`config.mk`:
```
export PLATFORM = ihp-sg13g2
export DESIGN_NAME = frame_scan_reader
export DESIGN_NICKNAME = d
export VERILOG_FILES = /design/src/rtl/frame_scan_reader.sv
export SDC_FILE = /design/constraint.sdc
export NUM_CORES = 1
export LEC_CHECK = 0
export ABC_AREA = 1
export BUFFER_PORTS_ARGS = -buffer_cell sg13g2_buf_2
export CORE_UTILIZATION = 35
export DETAILED_ROUTE_END_ITERATION = 6
export GPL_TIMING_DRIVEN = 0
export PLACE_DENSITY = 0.61
export SYNTH_ARGS = -nofsm -noshare
export SYNTH_HDL_FRONTEND = slang
export SYNTH_SLANG_ARGS = --single-unit
```
`constraint.sdc`:
```
create_clock -name clk -period 1.8 [get_ports clk]
set_input_delay 0.09 -clock clk [delete_from_list [all_inputs] [get_ports clk]]
set_output_delay 0.09 -clock clk [all_outputs]
set_load 0.02 [all_outputs]
```
`src/rtl/frame_scan_reader.sv`:
```
// Port-B frame reader: sweeps FRAME_W x FRAME_H pixels from ROM or RAM and streams them out in raster order.
// Optional FRAME_SCAN_CHECKSUM_EN adds a running modulo-2^24 pixel checksum output.
module frame_scan_reader #(
    parameter int FRAME_W      = 300,
    parameter int FRAME_H      = 300,
    parameter int ROM_BASE     = 0,
    parameter int RAM_BASE     = 90300,
    parameter int READ_LATENCY = 2,
    parameter int FIFO_DEPTH   = 4
) (
    input  logic        clk,
    input  logic        rst,
    input  logic        start,
    input  logic        src_sel,
    output logic [17:0] address_b,
    input  logic [23:0] read_data_b,
    output logic [23:0] pix_data,
    output logic        pix_valid,
    input  logic        pix_ready,
    output logic [8:0]  pix_x,
    output logic [8:0]  pix_y,
    output logic        pix_last,
    output logic        busy,
    output logic        frame_done
`ifdef FRAME_SCAN_CHECKSUM_EN
    ,
    output logic [23:0] checksum
`endif
);

    localparam int NPIX  = FRAME_W * FRAME_H;
    localparam int CNT_W = $clog2(FIFO_DEPTH + 1);
    localparam int PTR_W = $clog2(FIFO_DEPTH);
    localparam logic [17:0] ROM_A = 18'(ROM_BASE);
    localparam logic [17:0] RAM_A = 18'(RAM_BASE);

    typedef enum logic [1:0] {IDLE, SCAN, DRAIN} state_t;

    state_t              state;
    logic [17:0]         base_r;
    logic [16:0]         issue_count;
    logic [READ_LATENCY:0] vld_p;
    logic [23:0]         fifo_mem [FIFO_DEPTH];
    logic [PTR_W-1:0]    wr_ptr;
    logic [PTR_W-1:0]    rd_ptr;
    logic [CNT_W-1:0]    fifo_count;
    logic                pop;
    logic                push;
    logic                start_acc;
    logic                issue;
    logic                issue_now;
    int                  occupancy;

    function automatic int count_tokens(input logic [READ_LATENCY:0] v);
        int c;
        c = 0;
        for (int i = 0; i <= READ_LATENCY; i++)
            if (v[i]) c++;
        return c;
    endfunction

    function automatic logic [PTR_W-1:0] next_ptr(input logic [PTR_W-1:0] p);
        return (p == PTR_W'(FIFO_DEPTH - 1)) ? '0 : p + 1'b1;
    endfunction

    assign pix_valid = (fifo_count != '0);
    assign pix_data  = pix_valid ? fifo_mem[rd_ptr] : '0;
    assign pix_last  = pix_valid && (pix_x == 9'(FRAME_W - 1)) && (pix_y == 9'(FRAME_H - 1));
    assign pop       = pix_valid & pix_ready;
    // The token leaving the last stage lines up with the memory's registered output.
    assign push      = vld_p[READ_LATENCY];

    // A pop this cycle frees a slot, which keeps a full-rate stream free of bubbles.
    always_comb begin
        occupancy = count_tokens(vld_p) + int'(fifo_count) - (pop ? 1 : 0);
        start_acc = (state == IDLE) && start && !busy;
        issue     = (state == SCAN) && (occupancy < FIFO_DEPTH);
        issue_now = issue | start_acc;
    end

    always_ff @(posedge clk) begin
        if (push) fifo_mem[wr_ptr] <= read_data_b;
    end

    always_ff @(posedge clk or posedge rst) begin
        if (rst) begin
            state       <= IDLE;
            base_r      <= '0;
            issue_count <= '0;
            vld_p       <= '0;
            wr_ptr      <= '0;
            rd_ptr      <= '0;
            fifo_count  <= '0;
            address_b   <= '0;
            pix_x       <= '0;
            pix_y       <= '0;
            busy        <= 1'b0;
            frame_done  <= 1'b0;
`ifdef FRAME_SCAN_CHECKSUM_EN
            checksum    <= '0;
`endif
        end else begin
            frame_done <= 1'b0;
            if (frame_done) busy <= 1'b0;
            vld_p      <= {vld_p[READ_LATENCY-1:0], issue_now};
            fifo_count <= fifo_count + CNT_W'(push) - CNT_W'(pop);
            if (push) wr_ptr <= next_ptr(wr_ptr);
            if (pop) begin
                rd_ptr <= next_ptr(rd_ptr);
                if (pix_x == 9'(FRAME_W - 1)) begin
                    pix_x <= '0;
                    pix_y <= (pix_y == 9'(FRAME_H - 1)) ? '0 : pix_y + 1'b1;
                end else begin
                    pix_x <= pix_x + 1'b1;
                end
            end
`ifdef FRAME_SCAN_CHECKSUM_EN
            if (start_acc)  checksum <= '0;
            else if (pop)   checksum <= checksum + pix_data;
`endif
            case (state)
                IDLE: begin
                    if (start_acc) begin
                        base_r      <= src_sel ? RAM_A : ROM_A;
                        address_b   <= src_sel ? RAM_A : ROM_A;
                        issue_count <= 17'd1;
                        busy        <= 1'b1;
                        pix_x       <= '0;
                        pix_y       <= '0;
                        state       <= (NPIX == 1) ? DRAIN : SCAN;
                    end
                end
                SCAN: begin
                    if (issue) begin
                        address_b   <= base_r + {1'b0, issue_count};
                        issue_count <= issue_count + 1'b1;
                        if (issue_count == 17'(NPIX - 1)) state <= DRAIN;
                    end
                end
                DRAIN: begin
                    if (pop && pix_last) begin
                        state      <= IDLE;
                        frame_done <= 1'b1;
                    end
                end
                default: state <= IDLE;
            endcase
        end
    end

endmodule
```
### After elaboration in Yosys (flattened, before gate mapping)

Memory sizes are Yosys's and may differ from the RTL's.
Index checks and enable logic that the tools add are counted.
Widths: inputs -> output; s select.

| word-level totals | value |
|---|---|
| bits in registers | 85 |
| bits in latches | 0 |
| bits in writable memories | 96 |
| ROM bits | 0 |
| input port bits | 29 |
| output and inout bits | 64 |
| word-level logic and storage cells | 87 |
| memories | 1 |

Memory list:

| name | depth | bits a word | read ports | clocked after memory_dff | write ports | RTL line | RTL |
|---|---|---|---|---|---|---|---|
| fifo_mem | 4 | 24 | 1 | 0 | 1 | 43 | `logic [23:0] fifo_mem [FIFO_DEPTH];` |

| cells by class | value |
|---|---|
| add/sub/neg operators | 12 |
| multipliers | 0 |
| div/mod/pow operators | 0 |
| magnitude comparators | 1 |
| equality and inequality tests | 11 |
| shift operators | 0 |
| muxes and demuxes | 35 |
| bitwise gates (word level) | 2 |
| reductions and logical operators | 13 |

Operator list:

| cell | count |
|---|---|
| $mux 9 | 9 |
| $add 32x2->32 const B | 2 |
| $mux 32 | 2 |
| $mux 17 | 3 |
| $mux 18 | 2 |
| $pmux 18 s2 | 1 |
| $pmux 17 s2 | 1 |
| $add 32x4->32 | 1 |
| $lt 32x4->1 const B | 1 |
| $sub 32x2->32 | 1 |
| $mux 24 | 1 |
| $add 18x17->18 | 1 |
| $add 9x1->9 const B | 2 |
| $eq 9x9->1 const B | 2 |
| $add 17x1->17 const B | 1 |
| $eq 17x17->1 const B | 1 |
| $mux 2 | 6 |
| $mux 1 | 9 |
| $eq 2x2->1 const B | 3 |
| $logic_and 1x1->1 | 6 |
| $ne 2x2->1 const B | 3 |
| $pmux 2 s3 | 1 |
| $add 2x1->2 const B | 2 |
| $reduce_and 4->1 | 1 |
| other kinds (12) | 12 |

### Logic depth before layout (Yosys ltp)

| depth | value |
|---|---|
| depth in word-level cells | 11 |
| gate-level depth with buffers | 13 |
| gate-level depth less buffers | 12 |

### Least setup slack after synthesis

Ideal clock, no wire load.

| timing | value |
|---|---|
| path type | register to register |
| start | reg pix_x[0] |
| end | reg pix_y[8] |
| setup time | 119 ps |
| data arrival time | 1144 ps |
| data required time | 1681 ps |
| path slack | 537 ps |
| cell stages (with the launch flop) | 10 |
| path buffers | 0 |
| clock period less this slack | 1263 ps |
| cells stage by stage | dfrbpq_1 -> nand2_2 -> nor2_2 -> nand3_1 -> nor3_2 -> nand4_1 -> nor3_2 -> nand2_2 -> nand2_2 -> nor2b_2 |

| between the ends | value |
|---|---|
| longest elaborated chain between the ends | 5 |

RTL lines:

| what | RTL line | RTL |
|---|---|---|
| start, declared | 20 | `output logic [8:0] pix_x,` |
| start signal, assigned | 114 | `pix_x <= pix_x + 1'b1;` |
| $eq 9x9->1 (*) | 110 | `if (pix_x == 9'(FRAME_W - 1)) begin` |
| $mux 9 (*) | 110 |  |
| $mux 9 (*) | 108 | `if (pop) begin` |
| $mux 9 | 123 | `if (start_acc) begin` |
| $mux 9 (*) | 121 | `case (state)` |
| end signal, assigned | 112 | `pix_y <= (pix_y == 9'(FRAME_H - 1)) ? '0 : pix_y + 1'b1;` |
| end, declared | 21 | `output logic [8:0] pix_y,` |

Every way passes the cells marked *; elsewhere a longest branch is shown, timed or not.
A chain may end at the register's enable or synchronous reset.

### Worst setup path in the final report

| timing | value |
|---|---|
| start | reg rd_ptr[1] |
| end | out pix_data[12] |

| between the ends | value |
|---|---|
| longest elaborated chain between the ends | 2 |

RTL lines:

| what | RTL line | RTL |
|---|---|---|
| start, declared | 45 | `logic [PTR_W-1:0] rd_ptr;` |
| start signal, assigned | 109 | `rd_ptr <= next_ptr(rd_ptr);` |
| $mem_v2 4x24 | - |  |
| $mux 24 | 67 | `assign pix_data = pix_valid ? fifo_mem[rd_ptr] : '0;` |
| end, declared | 17 | `output logic [23:0] pix_data,` |

No other way between the ends.

==> results.py <==
metrics = {
    "clock_network": {
        "htreeDepth": 5,
        "insertion_delay_ps": 370,
        "cts_tree": "built",
        "cts_buffers": 49,
        "cts_root_buf": "buf_8",
        "clock-sinks": 164,
        "cts_buffer_depth": 3,
        "path_clk_slew_ps": 30,
    },
    "logic_synthesis": {
        "synth_compound_area_share_pct": 15.16,
        "synthFlopType": "dfrbpq_1",
        "synthDominantCellAreaShare_pct": 54.49,
        "synth_most_common_cell": "nand2_1",
        "synth_xor_area_share_pct": 1.772,
        "yosys_warnings": 1,
        "ys_top_cells_by_count": "170 x nand2_1, 164 x dfrbpq_1, 159 x o21ai_1",
        "yosys.area_share.simple_pct": 21.62,
        "synth_cells": 968,
        "postSynthAreaPerCell_um2": 15.23,
        "synth_area_leaders": "dfrbpq_1 54%, o21ai_1 9.8%, nand2_1 8.4%, a21oi_1 5.3%, nand2b_1 3.7%",
        "yosys-mux-area-fraction_pct": 0,
        "seq_area_frac_synth_pct": 54.49,
        "synth_top_area_cell": "dfrbpq_1",
        "syn_area_mm2": 0.01475,
        "synth_comb_area_leader": "simple AND/OR/NAND/NOR gates",
        "synth-seq-cells": 164,
        "synthDistinctLibCells": 28,
    },
    "setup_path": {
        "r2r-start": "vld_p[2]",
        "crit_path_start_kind": "flip-flop",
        "setup.worst_path.end_class": "output pin",
        "required_ps": 1710,
        "path_max_fanout": 8,
        "cp.depth": 8,
        "slowest_stage": "dfrbpq_1",
        "cpLargestDelayFamily": "buffers and inverters",
        "worstSetupPathType": "flip-flop to output pin",
        "critPathBufInv": 6,
        "max_stage_delay_ps": 160,
        "r2r_end": "address_b[17]",
        "cp.arrival_ps": 1600,
        "startpoint": "rd_ptr[1]",
        "endpoint": "pix_data[12]",
        "crit_chain": "inv_1, buf_1, buf_2, buf_1, buf_4, nand3_1, a21oi_1, buf_2",
        "r2r_cells": 15,
        "rrSetupSlack_ps": 190,
    },
    "global_routing": {
        "grt_max_degree": 17,
        "gr-max-usage-layer": "Metal2",
        "first_global_vias": 7457,
        "grt_pass1_wl_um": 50500,
        "use_metal3_pct": 11.84,
        "grt_util_metal4_pct": 0.3248,
        "grt_util_all_layers_pct": 7.550,
        "grt.metal2_usage_pct": 18.78,
        "grt.overflow.total": 0,
        "antenna_found_initial": 0,
    },
    "timing": {
        "period_share_pct": 94.05,
        "slew_viol_final": 0,
        "tns_ps": 0,
        "slew_headroom_pct": 88.24,
        "fin_skew_ps": 7.063,
        "drv_fanout": 1,
        "rsz0062_at_grt": "false",
        "setup_viol": 0,
        "layout_setup_ws_ps": 107.1,
        "hold_viol": 0,
        "tightest_slew_ps": 294.7,
        "min_period_ps": 1693,
        "fmax_mhz": 590.7,
    },
    "min_path": {
        "holdCritPathClass": "input port to flip-flop",
    },
    "floorplan": {
        "fp.dieW_um": 240.3,
        "io_pins": 93,
        "coreArea_mm2": 0.04106,
        "tapCellCount": 0,
        "dieArea_mm2": 0.05772,
        "start_util_pct": 35.91,
        "die_y_um": 240.3,
        "row_count": 53,
    },
    "cells_and_area": {
        "final_nets": 1320,
        "antenna_cells": 0,
        "final_cell_count_no_fill": 1293,
        "fin_util_pct": 45.49,
        "drive_gt1_share_pct": 14.93,
        "syn_to_final_growth_pct": 26.68,
    },
    "placed_design": {
        "port_buffers": 92,
        "gp_congestion": 0.4577,
        "dp.cells": 1215,
        "dp_worst_setup_slack_ps": 1.511,
        "dpl.hpwl_um": 24260,
    },
    "detailed_routing": {
        "dr.pass1.iters": 4,
        "vias_per_cell": 5.621,
        "drtIter0Drc": 406,
        "vias": 7268,
        "routedWlPerCell_um": 25.23,
        "remaining_drc_errors": 0,
        "routed_wl_um": 32620,
        "ant_nets": 0,
    },
    "power": {
        "peakVddDrop_v": 0.01749,
        "powerDensity_mw_per_mm2": 591.9,
        "p_leak_nw": 1509,
    },
    "run_status": {
        "outcome": "complete, but fails checks",
        "violations": "max-fanout violations",
    },
    "job": {
        "cap_violations": 0,
    },
}
==> how the worst min path moves through the flow <==
stage	cells after the start	end	slack, ps	start
after floorplan	2	base_r[14]	200	src_sel
after global placement	0	vld_p[2]	220	vld_p[1]
after detailed placement	0	vld_p[1]	230	vld_p[0]
after CTS	4	fifo_count[0]	30	pix_ready
after global routing	4	fifo_count[0]	50	pix_ready
final	4	fifo_count[0]	50	pix_ready
==> flip-flops by register name, summed over array words and instances (netlist names), 2 cells and up <==
| name | flops |
|---|---|
| address_b | 18 |
| pix_x | 9 |
| state | 2 |
| pix_y | 9 |
| fifo_mem | 96 |
| vld_p | 3 |
| rd_ptr | 2 |
| issue_count | 17 |
| fifo_count | 3 |
| wr_ptr | 2 |
==> metal layers <==
layer   wire length, µm  part of all wire [%]
Metal5                0                     0
Metal4              914                   2.8
Metal3            14160                    43
Metal2            17540                    54
==> what timing repair did <==
action                                  4_1_cts  5_1_grt
endpoints found under the setup margin       38       34
gates resized for setup                      10        8
pin swaps                                     1        0
setup buffers                                 1        0
hold buffers                                 25        0
endpoints found under the hold margin        97        0
==> power by group <==
group / total (mW) / internal [mW] / switching [mW]
combinational: 2.22 / 0.776 / 1.44
sequential: 4.96 / 4.85 / 0.112
clock: 3.88 / 2.64 / 1.23
total: 11.1 / 8.27 / 2.79
==> worst reg2reg max path: cells and delay by family, from the launching register on <==
kind            cells  stage delay (ps)
compound gates      3              320
buf+inv             6              640
flops               1              170
simple gates        6              330
==> layout make-up <==
| class | count | area [µm²] |
|---|---|---|
| Fill cell | 2520 | 22380 |
| Sequential cell | 164 | 8036 |
| Multi-Input combinational cell | 648 | 5685 |
| Timing Repair Buffer | 178 | 1724 |
| Clock buffer | 49 | 1504 |
| Tie cell | 96 | 696.7 |
| Inverter | 100 | 547.9 |
| Buffer | 54 | 464.5 |
| Clock inverter | 4 | 21.77 |
==> layout by cell type, fill, tap and decap left out, types with 16 or more instances in the layout <==
cell type and n:
nand3_1 52, o21ai_1 159, tiehi 96, nor2_1 48
a21oi_1 86, inv_1 102, buf_1 91, buf_16 16
dfrbpq_1 163, nand2_1 170, nand2b_1 60, dlygate4sd3_1 25
buf_2 107, buf_8 35
==> cells by family (layout without fill, tap and decap cells) <==
family                 count (synthesis)  after routing
AND/OR/NAND/NOR                      384            384
flip-flops                           164            164
other                                  1             96
AO/OA/AOI/OAI                        246            246
XOR/XNOR                              18             18
buffers and inverters                155            385
==> metrics by stage <==
step	total power, mW	hold WS, ps	cell area [µm²]
finish	11.06	51.16	18680
global route	11.49	53.45	18680
CTS	11.09	29.85	18660
detailed placement	7.143	233.9	16710
global placement	7.031	224.0	16270
floorplan	6.198	204.1	15440
(Power assumes the default switching activity.)
